$ cat config.mk
export PLATFORM = ihp-sg13g2
export DESIGN_NAME = hack_boot_sequencer
export DESIGN_NICKNAME = d
export VERILOG_FILES = /design/src/rtl/hack_boot_pkg.sv /design/src/rtl/hack_boot_sequencer.sv
export SDC_FILE = /design/constraint.sdc
export NUM_CORES = 1
export LEC_CHECK = 0
export ABC_AREA = 1
export BUFFER_PORTS_ARGS = -buffer_cell sg13g2_buf_2
export CAP_MARGIN = 10
export CORE_ASPECT_RATIO = 0.8
export CORE_MARGIN = 22
export CORE_UTILIZATION = 35
export DETAILED_ROUTE_END_ITERATION = 8
export MAX_ROUTING_LAYER = Metal4
export PLACE_DENSITY = 0.51
export SLEW_MARGIN = 20
export SYNTH_ARGS = -nofsm -noshare
export SYNTH_HDL_FRONTEND = slang
export SYNTH_SLANG_ARGS = --single-unit
$ cat constraint.sdc
create_clock -name clk -period 2.1 [get_ports clk]
set_input_delay 0.21 -clock clk [delete_from_list [all_inputs] [get_ports clk]]
set_output_delay 0.21 -clock clk [all_outputs]
set_load 0.02 [all_outputs]
$ cat src/rtl/hack_boot_pkg.sv
// Shared encodings and widths for the Hack SoC boot/reload sequencer.
package hack_boot_pkg;

  localparam int unsigned BOOT_STATE_WIDTH = 3;
  localparam int unsigned BOOT_COUNT_WIDTH = 8;

  localparam logic [BOOT_STATE_WIDTH-1:0] BOOT_HOLD   = 3'd0;
  localparam logic [BOOT_STATE_WIDTH-1:0] BOOT_LOAD   = 3'd1;
  localparam logic [BOOT_STATE_WIDTH-1:0] BOOT_SETTLE = 3'd2;
  localparam logic [BOOT_STATE_WIDTH-1:0] BOOT_RUN    = 3'd3;
  localparam logic [BOOT_STATE_WIDTH-1:0] BOOT_ERROR  = 3'd4;

endpackage

$ cat src/rtl/hack_boot_sequencer.sv
// Boot/reload controller: hold CPU reset, stream the ROM image via the loader,
// settle, then release the CPU. Loader timeouts park the sequencer in ERROR.
module hack_boot_sequencer
  import hack_boot_pkg::*;
#(
  parameter int unsigned HOLD_CYCLES    = 16,
  parameter int unsigned SETTLE_CYCLES  = 4,
  parameter int unsigned TIMEOUT_CYCLES = 1048576,
  parameter int unsigned CNT_WIDTH      = 21
) (
  input  logic                        clk,
  input  logic                        reset,
  input  logic                        reload_req,
  input  logic                        loader_done,
  output logic                        loader_run,
  output logic                        hack_external_reset,
  output logic                        boot_error,
  output logic                        boot_busy,
  output logic [BOOT_COUNT_WIDTH-1:0] boot_count,
  output logic [BOOT_STATE_WIDTH-1:0] boot_state
);

  localparam logic [CNT_WIDTH-1:0] HOLD_LAST    = CNT_WIDTH'(HOLD_CYCLES - 1);
  localparam logic [CNT_WIDTH-1:0] SETTLE_LAST  = CNT_WIDTH'(SETTLE_CYCLES - 1);
  localparam logic [CNT_WIDTH-1:0] TIMEOUT_LAST = CNT_WIDTH'(TIMEOUT_CYCLES - 1);
  localparam logic [CNT_WIDTH-1:0] CNT_ZERO     = '0;
  localparam logic [BOOT_COUNT_WIDTH-1:0] COUNT_MAX = '1;

  logic [BOOT_STATE_WIDTH-1:0] state;
  logic [BOOT_STATE_WIDTH-1:0] state_nx;
  logic [CNT_WIDTH-1:0]        cnt;

  // Next-state decode; done is ignored on the first LOAD cycle to reject a stale level
  always_comb begin
    state_nx = state;
    unique case (state)
      BOOT_HOLD:   if (cnt == HOLD_LAST) state_nx = BOOT_LOAD;
      BOOT_LOAD: begin
        if ((cnt != CNT_ZERO) && loader_done) state_nx = BOOT_SETTLE;
        else if (cnt == TIMEOUT_LAST)         state_nx = BOOT_ERROR;
      end
      BOOT_SETTLE: if (cnt == SETTLE_LAST) state_nx = BOOT_RUN;
      BOOT_RUN:    if (reload_req) state_nx = BOOT_HOLD;
      BOOT_ERROR:  if (reload_req) state_nx = BOOT_HOLD;
      default:     state_nx = BOOT_HOLD;
    endcase
  end

  // State, phase counter and outputs all registered off the next-state value
  always_ff @(posedge clk) begin
    if (reset) begin
      state               <= BOOT_HOLD;
      cnt                 <= '0;
      loader_run          <= 1'b0;
      hack_external_reset <= 1'b1;
      boot_error          <= 1'b0;
      boot_busy           <= 1'b1;
      boot_count          <= '0;
      boot_state          <= BOOT_HOLD;
    end else begin
      state <= state_nx;
      if (state_nx != state)
        cnt <= '0;
      else if ((state == BOOT_HOLD) || (state == BOOT_LOAD) || (state == BOOT_SETTLE))
        cnt <= cnt + CNT_WIDTH'(1);

      if ((state == BOOT_SETTLE) && (state_nx == BOOT_RUN) && (boot_count != COUNT_MAX))
        boot_count <= boot_count + BOOT_COUNT_WIDTH'(1);

      loader_run          <= (state_nx == BOOT_LOAD);
      hack_external_reset <= (state_nx != BOOT_RUN);
      boot_error          <= (state_nx == BOOT_ERROR);
      boot_busy           <= (state_nx == BOOT_HOLD) || (state_nx == BOOT_LOAD) ||
                             (state_nx == BOOT_SETTLE);
      boot_state          <= state_nx;
    end
  end

endmodule

$ cat ihp-sg13g2_excerpts/config.mk
# Some lines of ihp-sg13g2/config.mk
# The design's config.mk overrides what is set with ?=.
export DONT_USE_CELLS += \
sg13g2_lgcp_1 \
sg13g2_sighold \
sg13g2_slgcp_1 \
sg13g2_dfrbp_2
export IO_PLACER_V ?= Metal2
export IO_PLACER_H ?= Metal3
export MIN_ROUTING_LAYER    ?= Metal2
export MAX_ROUTING_LAYER    ?= Metal5
$ cat ihp-sg13g2_excerpts/tech.lef
# Some lines of ihp-sg13g2/lef/sg13g2_tech.lef
LAYER Metal1
  TYPE ROUTING ;
  DIRECTION HORIZONTAL ;
  PITCH 0.42 ;
  WIDTH 0.16 ;
END Metal1
LAYER Metal2
  TYPE ROUTING ;
  DIRECTION VERTICAL ;
  PITCH 0.48 ;
  WIDTH 0.20 ;
END Metal2
LAYER Metal3
  TYPE ROUTING ;
  DIRECTION HORIZONTAL ;
  PITCH 0.42 ;
  WIDTH 0.20 ;
END Metal3
LAYER Metal4
  TYPE ROUTING ;
  DIRECTION VERTICAL ;
  PITCH 0.48 ;
  WIDTH 0.20 ;
END Metal4
LAYER Metal5
  TYPE ROUTING ;
  DIRECTION HORIZONTAL ;
  PITCH 0.42 ;
  WIDTH 0.20 ;
END Metal5
# Some lines of ihp-sg13g2/lef/sg13g2_stdcell.lef
SITE CoreSite
  CLASS CORE ;
  SIZE 0.48 BY 3.78 ;
END CoreSite
$ cat ihp-sg13g2_excerpts/setRC.tcl
# Some lines of ihp-sg13g2/setRC.tcl
# Resistance in kohm and capacitance in pF, per um of wire. Final timing uses extracted values instead.
set_layer_rc -layer Metal2 -resistance 2.53519E-03 -capacitance 1.69121E-04
set_layer_rc -layer Metal3 -resistance 1.54329E-03 -capacitance 1.82832E-04
set_layer_rc -layer Metal4 -resistance 6.31424E-04 -capacitance 1.66454E-04
set_layer_rc -layer Metal5 -resistance 6.84051E-04 -capacitance 8.57431E-05
set_wire_rc -signal -resistance 2.07259E-03 -capacitance 1.73072E-04
set_wire_rc -clock -resistance 2.48603E-03 -capacitance 1.44812E-04
$ cat ihp-sg13g2_excerpts/cells.lib
/* Excerpt of the cell library that the flow read, with its values unchanged. It holds, for a
   selection of cell families, the type with the most instances after synthesis of the first run.
   Some cells of the worst setup path after synthesis of the first run are included. Some of that
   path's arcs have their delay table, in full. The other tables are samples, cut to their first
   index points. Other cells, attributes and tables are omitted. */
/* ihp-sg13g2/lib/sg13g2_stdcell_typ_1p20V_25C.lib */
library (sg13g2_stdcell_typ_1p20V_25C) {
  delay_model : table_lookup;
  capacitive_load_unit (1,pf);
  leakage_power_unit : "1pW";
  time_unit : "1ns";
  voltage_unit : "1V";
  nom_temperature : 25;
  nom_voltage : 1.2;
  operating_conditions (sg13g2_stdcell_typ_1p20V_25C) {
    process : 1;
    temperature : 25;
    voltage : 1.2;
  }
  lu_table_template (TIMING_DELAY_7x7ds1) {
    variable_1 : input_net_transition;
    variable_2 : total_output_net_capacitance;
  }
  power_lut_template (passive_POWER_7x1ds1) {
    variable_1 : input_transition_time;
  }
  cell (sg13g2_dfrbpq_1) {
    area : 48.9888;
    cell_leakage_power : 510.516;
    pin (Q) {
      direction : "output";
      function : "IQ";
      max_capacitance : 0.3;
    }
    pin (CLK) {
      direction : "input";
      capacitance : 0.00276968;
      internal_power () {
        rise_power (passive_POWER_7x1ds1) {
          index_1 ("0.0186, 0.0966");
          values ( \
            "0.0110468, 0.0106605" \
          );
        }
      }
    }
    pin (D) {
      direction : "input";
      capacitance : 0.00141962;
    }
    pin (RESET_B) {
      direction : "input";
      capacitance : 0.00508666;
    }
    ff (IQ,IQN) {
      clear : "RESET_B'";
      clocked_on : "CLK";
      next_state : "D";
    }
  }
  cell (sg13g2_inv_1) {
    area : 5.4432;
    cell_leakage_power : 63.0032;
    pin (Y) {
      direction : "output";
      function : "!(A)";
      max_capacitance : 0.3;
    }
    pin (A) {
      direction : "input";
      capacitance : 0.00286745;
    }
  }
  cell (sg13g2_nand2_1) {
    area : 7.2576;
    pin (Y) {
      direction : "output";
      function : "!(A*B)";
      max_capacitance : 0.3;
      timing () {
        related_pin : "B";
        timing_sense : negative_unate;
        timing_type : combinational;
        cell_rise (TIMING_DELAY_7x7ds1) {
          index_1 ("0.0186, 0.0966, 0.174, 0.3294, 0.6408, 1.263, 2.5074");
          index_2 ("0.001, 0.0234, 0.039, 0.0648, 0.108, 0.18, 0.3");
          values ( \
            "0.0264791, 0.090237, 0.133536, 0.204924, 0.324401, 0.523744, 0.855106", \
            "0.0522366, 0.133473, 0.178013, 0.249646, 0.36911, 0.568743, 0.899858", \
            "0.0659379, 0.1681, 0.217453, 0.29175, 0.411651, 0.610547, 0.942475", \
            "0.0840519, 0.222351, 0.284003, 0.369849, 0.497313, 0.699015, 1.03054", \
            "0.106256, 0.301444, 0.384298, 0.495999, 0.649235, 0.869541, 1.20945", \
            "0.131124, 0.403961, 0.522651, 0.673976, 0.877915, 1.15026, 1.53505", \
            "0.154918, 0.530652, 0.699457, 0.919187, 1.20134, 1.57142, 2.06205" \
          );
        }
      }
    }
    pin (A) {
      direction : "input";
      capacitance : 0.00288593;
    }
    pin (B) {
      direction : "input";
      capacitance : 0.00297812;
    }
  }
  cell (sg13g2_nor2_1) {
    area : 7.2576;
    cell_leakage_power : 82.9235;
    pin (Y) {
      direction : "output";
      function : "!(A+B)";
      max_capacitance : 0.3;
    }
    pin (A) {
      direction : "input";
      capacitance : 0.00304068;
    }
    pin (B) {
      direction : "input";
      capacitance : 0.00291906;
    }
  }
  cell (sg13g2_nor2b_2) {
    area : 12.7008;
    pin (Y) {
      direction : "output";
      function : "!(A+!B_N)";
      max_capacitance : 0.6;
      timing () {
        related_pin : "A";
        timing_sense : negative_unate;
        timing_type : combinational;
        cell_fall (TIMING_DELAY_7x7ds1) {
          index_1 ("0.0186, 0.0966, 0.174, 0.3294, 0.6408, 1.263, 2.5074");
          index_2 ("0.001, 0.0468, 0.078, 0.1296, 0.216, 0.36, 0.6");
          values ( \
            "0.0200522, 0.0762119, 0.112291, 0.171912, 0.271965, 0.438044, 0.715133", \
            "0.0392955, 0.122412, 0.161426, 0.222074, 0.321781, 0.488043, 0.765435", \
            "0.0494213, 0.157155, 0.202748, 0.268606, 0.370846, 0.537196, 0.814311", \
            "0.06187, 0.209249, 0.267419, 0.347226, 0.46118, 0.633665, 0.911071", \
            "0.0779327, 0.285803, 0.365152, 0.469308, 0.611523, 0.81034, 1.10478", \
            "0.0969394, 0.391791, 0.504998, 0.648573, 0.839886, 1.09313, 1.44283", \
            "0.116019, 0.526807, 0.692118, 0.90115, 1.1668, 1.51546, 1.96978" \
          );
        }
      }
    }
    pin (A) {
      direction : "input";
      capacitance : 0.00567165;
    }
    pin (B_N) {
      direction : "input";
      capacitance : 0.00268047;
    }
  }
}
Word level (Yosys, flattened, before mapping) --
Index checks and enable logic that the tools add are counted.
Storage, ports and cells: flip-flop bits (word level) 36, input port bits 4
Cells by class: add/sub/neg operators 2, equality and inequality tests 14, muxes and demuxes 6, reductions and logical operators 12
Operators by type and width (count):
- adder 21 x 1 -> 21 bit (second input constant) | 1
- == test 21 x 2 -> 1 bit (second input constant) | 1
- == test 21 x 20 -> 1 bit (second input constant) | 1
- == test 21 x 4 -> 1 bit (second input constant) | 1
- nonzero test 21 bit | 1
- 2-to-1 mux 3 bit | 5
- == test 3 x 2 -> 1 bit (second input constant) | 4
- one-hot mux 3 bit (4 select lines) | 1
- adder 8 x 1 -> 8 bit (second input constant) | 1
- != test 8 bit (second input constant) | 1
- == test 3 x 1 -> 1 bit (second input constant) | 2
- == test 3 bit (second input constant) | 2
- zero test 3 bit | 2
- logical OR 1 bit | 4
- OR reduction 2 bit | 2
- logical AND 1 bit | 3
- != test 3 x 2 -> 1 bit (second input constant) | 1
- != test 3 bit | 1

Depth between registers and ports, before layout --
Gate-level depths: netlist of the first run.
depth after elaboration 7, depth in mapped cells 13

Worst setup path before layout of the first run --
OpenSTA, ideal clock, no wires.
kind flip-flop to flip-flop, start register, netlist name boot_error, end register cnt[20], setup time 0.118 ns, data arrival time 1.186 ns, required time 1.982 ns, path slack 0.796 ns, stages on the path, launching flop included 9, path buffers 0, cells stage by stage dfrbpq_1 > a21oi_1 > nand3_1 > nor3_2 > nand3_1 > nor3_2 > nand3_1 > nand2_1 > nor2b_2
RTL lines:
- end signal: assignment | RTL line hack_boot_sequencer.sv:65 | cnt <= cnt + CNT_WIDTH'(1);
- end: declaration | RTL line hack_boot_sequencer.sv:31 | logic [CNT_WIDTH-1:0] cnt;

Cells and area after synthesis of the first run, for the excerpt's cell types --
Cells by type:
- nor2_1 | count 39, area of all instances 283.0 µm²
- dfrbpq_1 | count 35, area of all instances 1714.6 µm²
- inv_1 | count 28, area of all instances 152.4 µm²
- nand2_1 | count 25, area of all instances 181.4 µm²
- nor2b_2 | count 1, area of all instances 12.7 µm²
- other types (19) | count 95, area of all instances 947.1 µm²
- total | count 223, area of all instances 3291.3 µm²

Cell delays on the worst setup path before layout of the first run --
OpenSTA, ideal clock, no wires.
Start of the path: kind flip-flop to flip-flop, clock arrival at the launching flip-flop 0.0000 ns
Arc by arc:
- dfrbpq_1 | pins CLK to Q, transitions rise to fall, slew at the input 0.0000 ns, output load 0.0457 pF, arc delay 0.2494 ns, arrival at the output 0.2494 ns
- a21oi_1 | pins B1 to Y, transitions fall to rise, slew at the input 0.1449 ns, output load 0.0116 pF, arc delay 0.1539 ns, arrival at the output 0.4034 ns
- nand3_1 | pins C to Y, transitions rise to fall, slew at the input 0.1374 ns, output load 0.0111 pF, arc delay 0.1576 ns, arrival at the output 0.5609 ns
- nor3_2 | pins C to Y, transitions fall to rise, slew at the input 0.1254 ns, output load 0.0169 pF, arc delay 0.1510 ns, arrival at the output 0.7120 ns
- nand3_1 | pins A to Y, transitions rise to fall, slew at the input 0.1524 ns, output load 0.0137 pF, arc delay 0.1724 ns, arrival at the output 0.8844 ns
- nor3_2 | pins C to Y, transitions fall to rise, slew at the input 0.1509 ns, output load 0.0110 pF, arc delay 0.1286 ns, arrival at the output 1.0130 ns
- nand3_1 | pins A to Y, transitions rise to fall, slew at the input 0.1220 ns, output load 0.0029 pF, arc delay 0.0875 ns, arrival at the output 1.1005 ns
- nand2_1 | pins B to Y, transitions fall to rise, slew at the input 0.0664 ns, output load 0.0058 pF, arc delay 0.0583 ns, arrival at the output 1.1588 ns
- nor2b_2 | pins A to Y, transitions rise to fall, slew at the input 0.0460 ns, output load 0.0014 pF, arc delay 0.0274 ns, arrival at the output 1.1862 ns
At the end point: data arrival time 1.1862 ns, required time 1.9819 ns, path slack 0.7957 ns

==> results of run 1 <==
## placed cells by master (no fill, tap or decap), types with 3 or more instances in the layout
cell       n
nor2_1    39
dfrbpq_1  35
tiehi     35
inv_1     33
nor3_1    28
nand2_1   25
buf_2     18
a21oi_1   12
nand3_1   12
buf_4      9
xnor2_1    5
nor2b_1    5
nor3_2     4
nand2b_1   4
o21ai_1    4
buf_1      4
nor4_1     3
and2_1     3
## Yosys cell counts
master | instances | share of area
nand3b_1 | 2 | 0.0077
o21ai_1 | 4 | 0.011
buf_2 | 2 | 0.0055
nor4_1 | 3 | 0.0099
nor2_2 | 2 | 0.0066
tiehi | 1 | 0.0022
nor3_2 | 4 | 0.020
nor2b_2 | 1 | 0.0039
nand2_1 | 25 | 0.055
xnor2_1 | 5 | 0.022
nand3_1 | 12 | 0.033
nand2b_1 | 4 | 0.011
and2_1 | 3 | 0.0083
dfrbpq_1 | 35 | 0.52
nand4_1 | 1 | 0.0033
buf_1 | 2 | 0.0044
nor3_1 | 28 | 0.077
a21oi_1 | 12 | 0.033
nand2_2 | 2 | 0.0066
nor2_1 | 39 | 0.086
nor2b_1 | 5 | 0.014
inv_1 | 28 | 0.046
and3_1 | 2 | 0.0077
a21oi_2 | 1 | 0.0044
## logic make-up (layout without fill, tap and decap cells)
logic type / count (synthesis) / after routing / synth area share
XOR/XNOR: 5 / 5 / 0.0221
flip-flops: 35 / 35 / 0.521
AO/OA/AOI/OAI: 17 / 17 / 0.0485
other: 1 / 35 / 0.00221
AND/OR/NAND/NOR: 133 / 133 / 0.350
buffers and inverters: 32 / 64 / 0.0562
## power groups by stage
stage,combinational [mW],clock [mW],sequential [mW]
after floorplan,0.0221,0,0.911
after detailed placement,0.0285,0,0.911
final,0.0290,0.326,0.901
after CTS,0.0286,0.341,0.900
after global routing,0.0345,0.370,0.900
after global placement,0.0286,0,0.911
## routing by layer
layer   part of all wire  wire, um  vias up
Metal1                 -         -      843
Metal2              0.52      2720      624
Metal3              0.47      2450       12
Metal4            0.0054        28        0
Metal5                 0         0        -
## how the worst max path moves through the flow
stage / startpoint / endpoint / slack (ns) / depth (start not counted)
after floorplan: boot_error / cnt[20] / 0.80 / 8
after global placement: boot_error / cnt[12] / 0.46 / 11
after detailed placement: boot_error / cnt[8] / 0.51 / 8
after CTS: boot_error / cnt[10] / 0.48 / 8
after global routing: boot_error / cnt[8] / 0.25 / 8
final: boot_error / cnt[10] / 0.45 / 8
## metrics by stage
| step | power, mW | setup slack, ns | hold WS [ns] | instance area (um2) |
|---|---|---|---|---|
| global route | 1.30 | 0.249 | 0.122 | 3860 |
| detailed placement | 0.940 | 0.508 | 0.292 | 3700 |
| global placement | 0.940 | 0.463 | 0.285 | 3700 |
| CTS | 1.27 | 0.477 | 0.124 | 3860 |
| finish | 1.26 | 0.454 | 0.133 | 3860 |
| floorplan | 0.933 | 0.796 | 0.270 | 3540 |
## critical path: stages, from the launching register on
cell and delay [ns]:
dfrbpq_1 0.22, buf_1 0.13, nor4_1 0.30, a21oi_1 0.10, a21oi_1 0.09, nand3_1 0.12, nand2b_1 0.22, buf_1 0.19
nor3_1 0.12
## sequential cells by signal, indices dropped and copies added, names as in the netlist
| register | count |
|---|---|
| boot_count | 8 |
| loader_run | 1 |
| cnt | 21 |
| boot_busy | 1 |
| hack_external_reset | 1 |
| state | 2 |
| boot_error | 1 |
## area by class of cell
class                   count  share of cell area
flip-flops and latches     35               0.445
multi-input cells         155               0.359
tie cells                  35              0.0659
repair buffers             22              0.0499
inverters                  28              0.0395
clock buffers               9              0.0339
clock inverters             5             0.00706
==> reports/qor.txt, run 1 <==
status: completed
Antenna diodes: 0
Final TNS setup: 0 ns
CP Data Arrival Time: 1.73 ns
dpl hpwl: 4000 um
Placed Instances: 275
hold_sp: reset
vias in the first global route: 1575
Die Area: 0.0199 mm2
postcts setup bufs: 0
Cell Rows: 22
Area Overhead vs Synth: 17.1%
syn_area_per_cell: 14.8 um2
Worst-Margin Slew: 0.309 ns
R2R Path Start: boot_error
max-cap viol count: 0
PortBufs: 18
Critical Path End Type: register
Hold Path Class: in -> reg
drt pass-1 iters: 4
Leak: 325 nW
#FFs+latches synth: 35
Endpoint, Worst Hold: state[1]
crit-path max FO: 8
Tmin final: 1.65 ns
reg-to-reg critical path endpoint: cnt[10]
final setup violation count: 0
core area: 0.00898 mm2
worst-case reg-to-reg path depth: 8
Post-CTS Resized: 0
Final Non-Filler Cells: 289
worst endpoint required time: 2.19 ns
Post-CTS Hold Buffers: 0
Total Wirelength: 5200 um
drc violations: 0
sw power: 0.184 mW
Hold Path Depth: 2
Comb pwr share: 0.023
Overflow after GRT: 0
Chip Width: 152 um
share of cells above drive strength 1: 0.128
# IOs: 19
Die Y-Extent: 131 um
final number of hold-violating endpoints: 0
worst skew pair latency: 0.23 ns
clk_skew: 0.00521 ns
routed wire length per instance: 18.0 um
fillcell total: 590
CTS clk-pin slew, worst paths: 0.04 ns
Slew HR: 0.877
Multi-input gate area: 0.00138 mm2
TritonCTS clock tree: done
post-layout util: 0.429
PD cells: 326 mW/mm2
GR Util Metal4: 0
total CTS buffers: 9
Most Used Layer, Global Route: Metal2
overall routing resource usage: 0.0555
Metal2 usage in global routing: 0.0960
largest net degree at the start of global routing: 9
crit path launch type: register
antenna violations before repair: 0
Metal3 Use GR: 0.0668
Max clock buf depth: 2
Slew Limit Fails: 0
H-tree level count: 3
Final Cycle Share: 0.784
drt via density: 5.12
RSZ-0062 raised after global routing: no
sw frac: 0.147
Int Pwr: 1.07 mW
post-synthesis sequential area ratio: 0.521
vias post-DR: 1479
CTS root buffer: buf_4
max-fanout violation count: 0
fin nets: 290
DR iter-0 viols: 42
Placer Congestion: 0.589
Fmax: 607 MHz
Final ANT Viol Nets: 0
VDD IR max: 2.19 mV
Sequential Area: 0.00171 mm2
worst setup path category: reg -> reg
Flop pwr share: 0.717
global-route wire length before repair: 8910 um
initial core utilization: 0.366
Mapped Cells: 223
mapped cell area: 0.00329 mm2
Netlist cell types: 24
register-to-register setup slack: 0.45 ns
clock network power share: 0.260
clk sink count: 35
Synth warnings: 1
tap cells: 0
Note: power is estimated with default switching activity, not from simulation.
==> run 2: changes to the inputs <==
--- a/config.mk
+++ b/config.mk
@@ -13,7 +13,7 @@
 export CORE_UTILIZATION = 35
 export DETAILED_ROUTE_END_ITERATION = 8
 export MAX_ROUTING_LAYER = Metal4
-export PLACE_DENSITY = 0.51
+export PLACE_DENSITY = 0.53
 export SLEW_MARGIN = 20
 export SYNTH_ARGS = -nofsm -noshare
 export SYNTH_HDL_FRONTEND = slang
==> constraint.sdc (replaced) <==
create_clock -name clk -period 1.4 [get_ports clk]
set_input_delay 0.14 -clock clk [delete_from_list [all_inputs] [get_ports clk]]
set_output_delay 0.14 -clock clk [all_outputs]
set_load 0.02 [all_outputs]
==> run 2 against run 1 <==
Clock skew rose by 0.0013 ns. Die area stayed put. Final cell count grew 16%. Worst hold slack worse by 0.047 ns. Utilization is 5.9 points higher. Register-to-register slack worse by 0.44 ns. Sequential power increased by 50%. Critical endpoint is now cnt[20].
==> reports/qor.txt, run 2 (synthesis gave the netlist of run 1 again) <==
status: completed (unchanged)
PortBufs: 18 (unchanged)
Max clock buf depth: 2 (unchanged)
CP Data Arrival Time: 1.50 ns (was 1.73 ns)
sw frac: 0.154 (was 0.147)
critical-path cell list: nand2_2 -> nor3_2 -> nand3_1 -> nor3_2 -> nand3_1 -> buf_4 -> nor3_2 -> nand3_1 -> nand2_2 -> nor2b_2 (was buf_1 -> nor4_1 -> a21oi_1 -> a21oi_1 -> nand3_1 -> nand2b_1 -> buf_1 -> nor3_1)
slowest CP cell: dfrbpq_2 (was nor4_1)
Placer Congestion: 0.587 (was 0.589)
dpl hpwl: 4540 um (was 4000 um)
Final TNS setup: 0 ns (unchanged)
max incr delay on CP: 0.20 ns (was 0.30 ns)
Antenna diodes: 0 (unchanged)
Chip Width: 152 um (unchanged)
tap cells: 0 (unchanged)
Sequential Area: 0.00173 mm2 (was 0.00171 mm2)
Worst-Margin Slew: 0.190 ns (was 0.309 ns)
Slew HR: 0.924 (was 0.877)
Leak: 296 nW (was 325 nW)
drt via density: 5.00 (was 5.12)
vias post-DR: 1675 (was 1479)
clk sink count: 35 (unchanged)
vias in the first global route: 1783 (was 1575)
worst setup path category: reg -> reg (unchanged)
Final ANT Viol Nets: 0 (unchanged)
worst skew pair latency: 0.23 ns (about the same)
initial core utilization: 0.366 (unchanged)
share of cells above drive strength 1: 0.230 (was 0.128)
clock network power share: 0.261 (was 0.260)
sw power: 0.294 mW (was 0.184 mW)
largest registers: cnt: 21 flops, boot_count: 8 flops, state: 2 flops (unchanged)
final number of hold-violating endpoints: 0 (unchanged)
Final Hold Slack: 0.0862 ns (was 0.133 ns)
max-fanout violation count: 0 (unchanged)
# IOs: 19 (unchanged)
PD cells: 436 mW/mm2 (was 326 mW/mm2)
crit-path max FO: 4 (was 8)
DR iter-0 viols: 33 (was 42)
CTS clk-pin slew, worst paths: 0.04 ns (about the same)
CTS root buffer: buf_4 (unchanged)
Hold Path Class: in -> reg (unchanged)
Flop pwr share: 0.707 (was 0.717)
overall routing resource usage: 0.0605 (was 0.0555)
routed wire length per instance: 18.4 um (was 18.0 um)
Overflow after GRT: 0 (unchanged)
clk_skew: 0.00646 ns (was 0.00521 ns)
Final Cycle Share: 0.988 (was 0.784)
Area Overhead vs Synth: 33.4% (was 17.1%)
Fmax: 723 MHz (was 607 MHz)
max FFs per register: 21 (unchanged)
Cell Rows: 22 (unchanged)
crit path launch type: register (unchanged)
Tmin final: 1.38 ns (was 1.65 ns)
Comb pwr share: 0.032 (was 0.023)
largest net degree at the start of global routing: 9 (unchanged)
TritonCTS clock tree: done (unchanged)
post-layout util: 0.489 (was 0.429)
global-route wire length before repair: 9740 um (was 8910 um)
final setup margin: 0.0171 ns (was 0.454 ns)
Total Wirelength: 6150 um (was 5200 um)
total CTS buffers: 9 (unchanged)
most common cell after layout, fill and taps aside: buf_1 (was nor2_1)
core area: 0.00898 mm2 (unchanged)
total power: 1.91 mW (was 1.26 mW)
Critical Path End Type: register (unchanged)
antenna violations before repair: 0 (unchanged)
fin nets: 336 (was 290)
final setup violation count: 0 (unchanged)
worst slack, placed: -0.0137 ns (was 0.508 ns)
max-cap viol count: 0 (unchanged)
Multi-input gate area: 0.00151 mm2 (was 0.00138 mm2)
drt pass-1 iters: 4 (unchanged)
most frequent cells in the layout: 44 x buf_1, 36 x nor2_1, 35 x tiehi (was 39 x nor2_1, 35 x dfrbpq_1, 35 x tiehi)
Die Area: 0.0199 mm2 (unchanged)
worst endpoint required time: 1.52 ns (was 2.19 ns)
Die Y-Extent: 131 um (unchanged)
VDD IR max: 4.30 mV (was 2.19 mV)
fillcell total: 574 (was 590)
Int Pwr: 1.62 mW (was 1.07 mW)
drc violations: 0 (unchanged)
Slew Limit Fails: 0 (unchanged)
H-tree level count: 3 (unchanged)
Largest Register: cnt (unchanged)
run 2: metrics by stage:
step	instance area (um2)	instances
after floorplan	3540	257
after global placement	3960	307
after detailed placement	3960	307
after CTS	4130	321
after global routing	4390	335
final	4390	335
run 2: power by group through the flow:
stage / Sequential (mW) / Clock [mW] / Combinational, mW
after CTS: 1.35 / 0.514 / 0.0504
after global placement: 1.37 / 0 / 0.0502
after detailed placement: 1.37 / 0 / 0.0502
final: 1.35 / 0.500 / 0.0610
after global routing: 1.35 / 0.557 / 0.0690
after floorplan: 1.37 / 0 / 0.0332
run 2: repair_timing:
item,CTS,global route
pin swaps,0,16
hold buffers,0,0
gates resized for setup,1,34
setup endpoints to repair,7,24
setup buffers,0,14
run 2: cell type report:
class	count	area share
Sequential cell	35	0.395
Timing Repair Buffer	68	0.131
Clock inverter	5	0.00620
Tie cell	35	0.0579
Clock buffer	9	0.0298
Inverter	28	0.0356
Multi-Input combinational cell	155	0.344
run 2: per-layer routing:
layer   track usage  wire, um  vias up
Metal2       0.0992      3290      720
Metal3       0.0770      2820       13
Metal4            0        47        0
Metal1            -         -      942
Metal5            -         0        -
run 2: final timing paths:
path,from,to,slack (ns),cells after the start
worst max register to register,cnt[1],cnt[20],0.02,10
worst min-delay path,reset,state[1],0.09,2
worst max-delay path,cnt[1],cnt[20],0.02,10
worst min register to register,cnt[6],cnt[6],0.30,2
run 2: critical path: cells and delay by family, from the launching register on:
| kind | cells | cell delay [ns] |
|---|---|---|
| and+or+nand+nor | 9 | 0.98 |
| DFF | 1 | 0.20 |
| buffers and inverters | 1 | 0.10 |
==> run 3: changes to the inputs <==
--- a/config.mk
+++ b/config.mk
@@ -5,7 +5,7 @@
 export SDC_FILE = /design/constraint.sdc
 export NUM_CORES = 1
 export LEC_CHECK = 0
-export ABC_AREA = 1
+export ABC_AREA = 0
 export BUFFER_PORTS_ARGS = -buffer_cell sg13g2_buf_2
 export CAP_MARGIN = 10
 export CORE_ASPECT_RATIO = 0.8
@@ -13,7 +13,7 @@
 export CORE_UTILIZATION = 35
 export DETAILED_ROUTE_END_ITERATION = 8
 export MAX_ROUTING_LAYER = Metal4
-export PLACE_DENSITY = 0.53
+export PLACE_DENSITY = 0.52
 export SLEW_MARGIN = 20
 export SYNTH_ARGS = -nofsm -noshare
 export SYNTH_HDL_FRONTEND = slang
==> run 3 against run 2 <==
First-iteration DRC count up 150%. Combinational power down 9.5%. Highest routed layer unchanged. Largest power group unchanged. Register-to-register slack better by 0.08 ns. Global-route usage about the same. Area after synthesis up 12%. Synthesized cell count down 6.3%. Sequential cell count unchanged. Clock skew about the same.
==> reports/qor.txt, run 3 <==
dpl hpwl: 4820 um (was 4540 um)
Slew Limit Fails: 0 (unchanged)
PD cells: 432 mW/mm2 (was 436 mW/mm2)
Final Hold Slack: 0.0809 ns (was 0.0862 ns)
syn_area_per_cell: 17.7 um2 (was 14.8 um2)
Max clock buf depth: 2 (unchanged)
Critical Path End Type: register (unchanged)
Endpoint, Worst Hold: boot_count[0] (was state[1])
Synth warnings: 1 (unchanged)
max-fanout violation count: 0 (unchanged)
Detail Route Metal4 WL: 93 um (was 47 um)
CTS root buffer: buf_4 (unchanged)
Hold Path Depth: 2 (unchanged)
worst skew pair latency: 0.23 ns (about the same)
Synth Flop Type: dfrbpq_1 (unchanged)
clk sink count: 35 (unchanged)
drt via density: 5.48 (was 5.00)
Largest Register: cnt (unchanged)
R2R Path Start: cnt[6] (was cnt[1])
sw frac: 0.154 (about the same)
Overflow after GRT: 0 (unchanged)
Tmin final: 1.30 ns (was 1.38 ns)
Compound-Gate Fraction of Synth Area: 0.0486 (was 0.0485)
Area Overhead vs Synth: 19.5% (was 33.4%)
fin nets: 300 (was 336)
Netlist cell types: 29 (was 24)
Metal2 Wirelength: 3190 um (was 3290 um)
tap cells: 0 (unchanged)
routed wire length per instance: 21.0 um (was 18.4 um)
Int Pwr: 1.61 mW (was 1.62 mW)
max-cap viol count: 0 (unchanged)
total CTS buffers: 9 (unchanged)
status: completed (unchanged)
Chip Width: 159 um (was 152 um)
multiplexer area fraction after synthesis: 0.0245 (was 0)
initial core utilization: 0.355 (was 0.366)
main combinational cell family by area after synthesis: simple AND/OR/NAND/NOR gates (unchanged)
reg-to-reg critical path endpoint: cnt[20] (unchanged)
worst endpoint required time: 1.50 ns (was 1.52 ns)
top cells by count, synth: 35 x dfrbpq_1, 20 x nor3_2, 18 x xnor2_1, 16 x nor2_1, 15 x nand2_1 (was 39 x nor2_1, 35 x dfrbpq_1, 28 x inv_1, 28 x nor3_1, 25 x nand2_1)
Fmax: 768 MHz (was 723 MHz)
PortBufs: 18 (unchanged)
worst-case reg-to-reg path depth: 7 (was 10)
Crit. path cell count: 7 (was 10)
VDD IR max: 4.19 mV (was 4.30 mV)
Die Area: 0.0216 mm2 (was 0.0199 mm2)
most frequent cells in the layout: 35 x tiehi, 33 x dfrbpq_1, 28 x buf_2 (was 44 x buf_1, 36 x nor2_1, 35 x tiehi)
Comb pwr share: 0.029 (was 0.032)
simple-gate share of the synthesized area: 0.322 (was 0.350)
Flop pwr share: 0.710 (was 0.707)
final setup violation count: 0 (unchanged)
Leak: 384 nW (was 296 nW)
drt pass-1 iters: 4 (unchanged)
hold_sp: reset (unchanged)
DR WL Metal3: 3000 um (was 2820 um)
final number of hold-violating endpoints: 0 (unchanged)
Hold Path Class: in -> reg (unchanged)
Worst-Margin Slew: 0.250 ns (was 0.190 ns)
most numerous cell in the Yosys netlist: dfrbpq_1 (was nor2_1)
clock network power share: 0.261 (about the same)
Total Wirelength: 6280 um (was 6150 um)
Area contributors post-synth: dfrbpq_1 46%, nor3_2 8.8%, xnor2_1 7.1%, nor2_1 3.1%, nand2_1 2.9% (was dfrbpq_1 52%, nor2_1 8.6%, nor3_1 7.7%, nand2_1 5.5%, inv_1 4.6%)
CTS clk-pin slew, worst paths: 0.05 ns (was 0.04 ns)
uppermost layer routed: Metal4 (unchanged)
Synth top area share: 0.464 (was 0.521)
CP Data Arrival Time: 1.41 ns (was 1.50 ns)
total power: 1.91 mW (about the same)
clk_skew: 0.00685 ns (was 0.00646 ns)
TritonCTS clock tree: done (unchanged)
H-tree level count: 3 (unchanged)
Placer Congestion: 0.588 (was 0.587)
post-synth top area cell: dfrbpq_1 (unchanged)
max FFs per register: 21 (unchanged)
vias in the first global route: 1782 (was 1783)
Die Y-Extent: 136 um (was 131 um)
antenna violations before repair: 0 (unchanged)
crit path launch type: register (unchanged)
largest net degree at the start of global routing: 9 (unchanged)
share of cells above drive strength 1: 0.224 (was 0.230)
critical-path cell list: buf_1 -> and4_1 -> nand4_1 -> buf_2 -> nor4_1 -> xnor2_1 -> nor3_2 (was nand2_2 -> nor3_2 -> nand3_1 -> nor3_2 -> nand3_1 -> buf_4 -> nor3_2 -> nand3_1 -> nand2_2 -> nor2b_2)
# IOs: 19 (unchanged)
core area: 0.0104 mm2 (was 0.00898 mm2)
Final ANT Viol Nets: 0 (unchanged)
CP delay by family, top: simple AND/OR/NAND/NOR gates (unchanged)
post-synthesis sequential area ratio: 0.464 (was 0.521)
#FFs+latches synth: 35 (unchanged)
largest registers: cnt: 21 flops, boot_count: 8 flops, state: 2 flops (unchanged)
vias post-DR: 1639 (was 1675)
Buf/Inv on CP: 2 (was 1)
DR iter-0 viols: 82 (was 33)
Cell Rows: 24 (was 22)
xor-xnor portion of the synthesized cell area: 0.0864 (was 0.0221)
Antenna diodes: 0 (unchanged)
slowest CP cell: dfrbpq_1 (was dfrbpq_2)
overall routing resource usage: 0.0605 (about the same)
Final Cycle Share: 0.930 (was 0.988)
sw power: 0.295 mW (was 0.294 mW)
register-to-register setup slack: 0.1 ns (was 0.02 ns)
global-route wire length before repair: 10400 um (was 9740 um)
most common cell after layout, fill and taps aside: tiehi (was buf_1)
mapped cell area: 0.00370 mm2 (was 0.00329 mm2)
post-layout util: 0.425 (was 0.489)
max incr delay on CP: 0.20 ns (about the same)
worst setup path category: reg -> reg (unchanged)
Mapped Cells: 209 (was 223)
Slew HR: 0.900 (was 0.924)
drc violations: 0 (unchanged)
crit-path max FO: 7 (was 4)
run 3: cell count changes in the layout (fill, tap and decap cells not counted), sizes merged, moves of 4 or more:
cell / delta
and4: +6
buf: -16
inv: -18
mux2: +5
nand2: -12
nand3: -4
nand4: +8
nor2: -25
nor4: +8
xnor2: +13
xor2: +4
run 3: metrics by stage:
step                instances  setup TNS, ns  area (um2)  setup WS [ns]
floorplan                 243              0        3940          0.179
detailed placement        279         -0.447        4180        -0.0332
global route              299      -0.000981        4420      -0.000750
global placement          279              0        4180         0.0365
finish                    299              0        4420         0.0983
CTS                       293              0        4350        0.00880
run 3: final cells by class:
class | count | area [um2]
Clock buffer | 9 | 131
Clock inverter | 5 | 27.2
Fill cell | 675 | 5990
Inverter | 10 | 54.4
Multi-Input combinational cell | 153 | 1810
Sequential cell | 35 | 1720
Tie cell | 35 | 254
Timing Repair Buffer | 52 | 428
run 3: how the worst max path moves through the flow:
stage,from,endpoint,slack (ns)
final,cnt[6],cnt[20],0.1
after global routing,cnt[6],cnt[17],-0.0008
after CTS,cnt[19],cnt[5],0.009
after detailed placement,cnt[7],cnt[5],-0.03
after global placement,cnt[19],cnt[12],0.04
after floorplan,cnt[16],cnt[6],0.18
run 3: layer usage:
metal   vias up  global-route usage
Metal5        -                   -
Metal2      714               0.102
Metal3       17              0.0742
Metal1      908                   -
Metal4        0                   0
run 3: power by group through the flow:
| stage | combinational, mW | clock (mW) | sequential [mW] |
|---|---|---|---|
| 3_3_place_gp | 0.0540 | 0 | 1.37 |
| 6_report | 0.0552 | 0.498 | 1.36 |
| 4_1_cts | 0.0537 | 0.517 | 1.35 |
| 2_1_floorplan | 0.0437 | 0 | 1.37 |
| 5_1_grt | 0.0634 | 0.561 | 1.35 |
| 3_5_place_dp | 0.0533 | 0 | 1.37 |
run 3: cell families after synthesis:
group                  after synthesis
buffers and inverters               20
XOR/XNOR                            22
flip-flops                          35
AND/OR/NAND/NOR                    108
other                                1
multiplexers                         5
AO/OA/AOI/OAI                       18
run 3: timing repair:
item	4_1_cts	5_1_grt
setup endpoints to repair	23	26
pin swaps	1	6
gates resized for setup	2	8
gates cloned	0	0
hold buffers	0	0
setup buffers	0	6
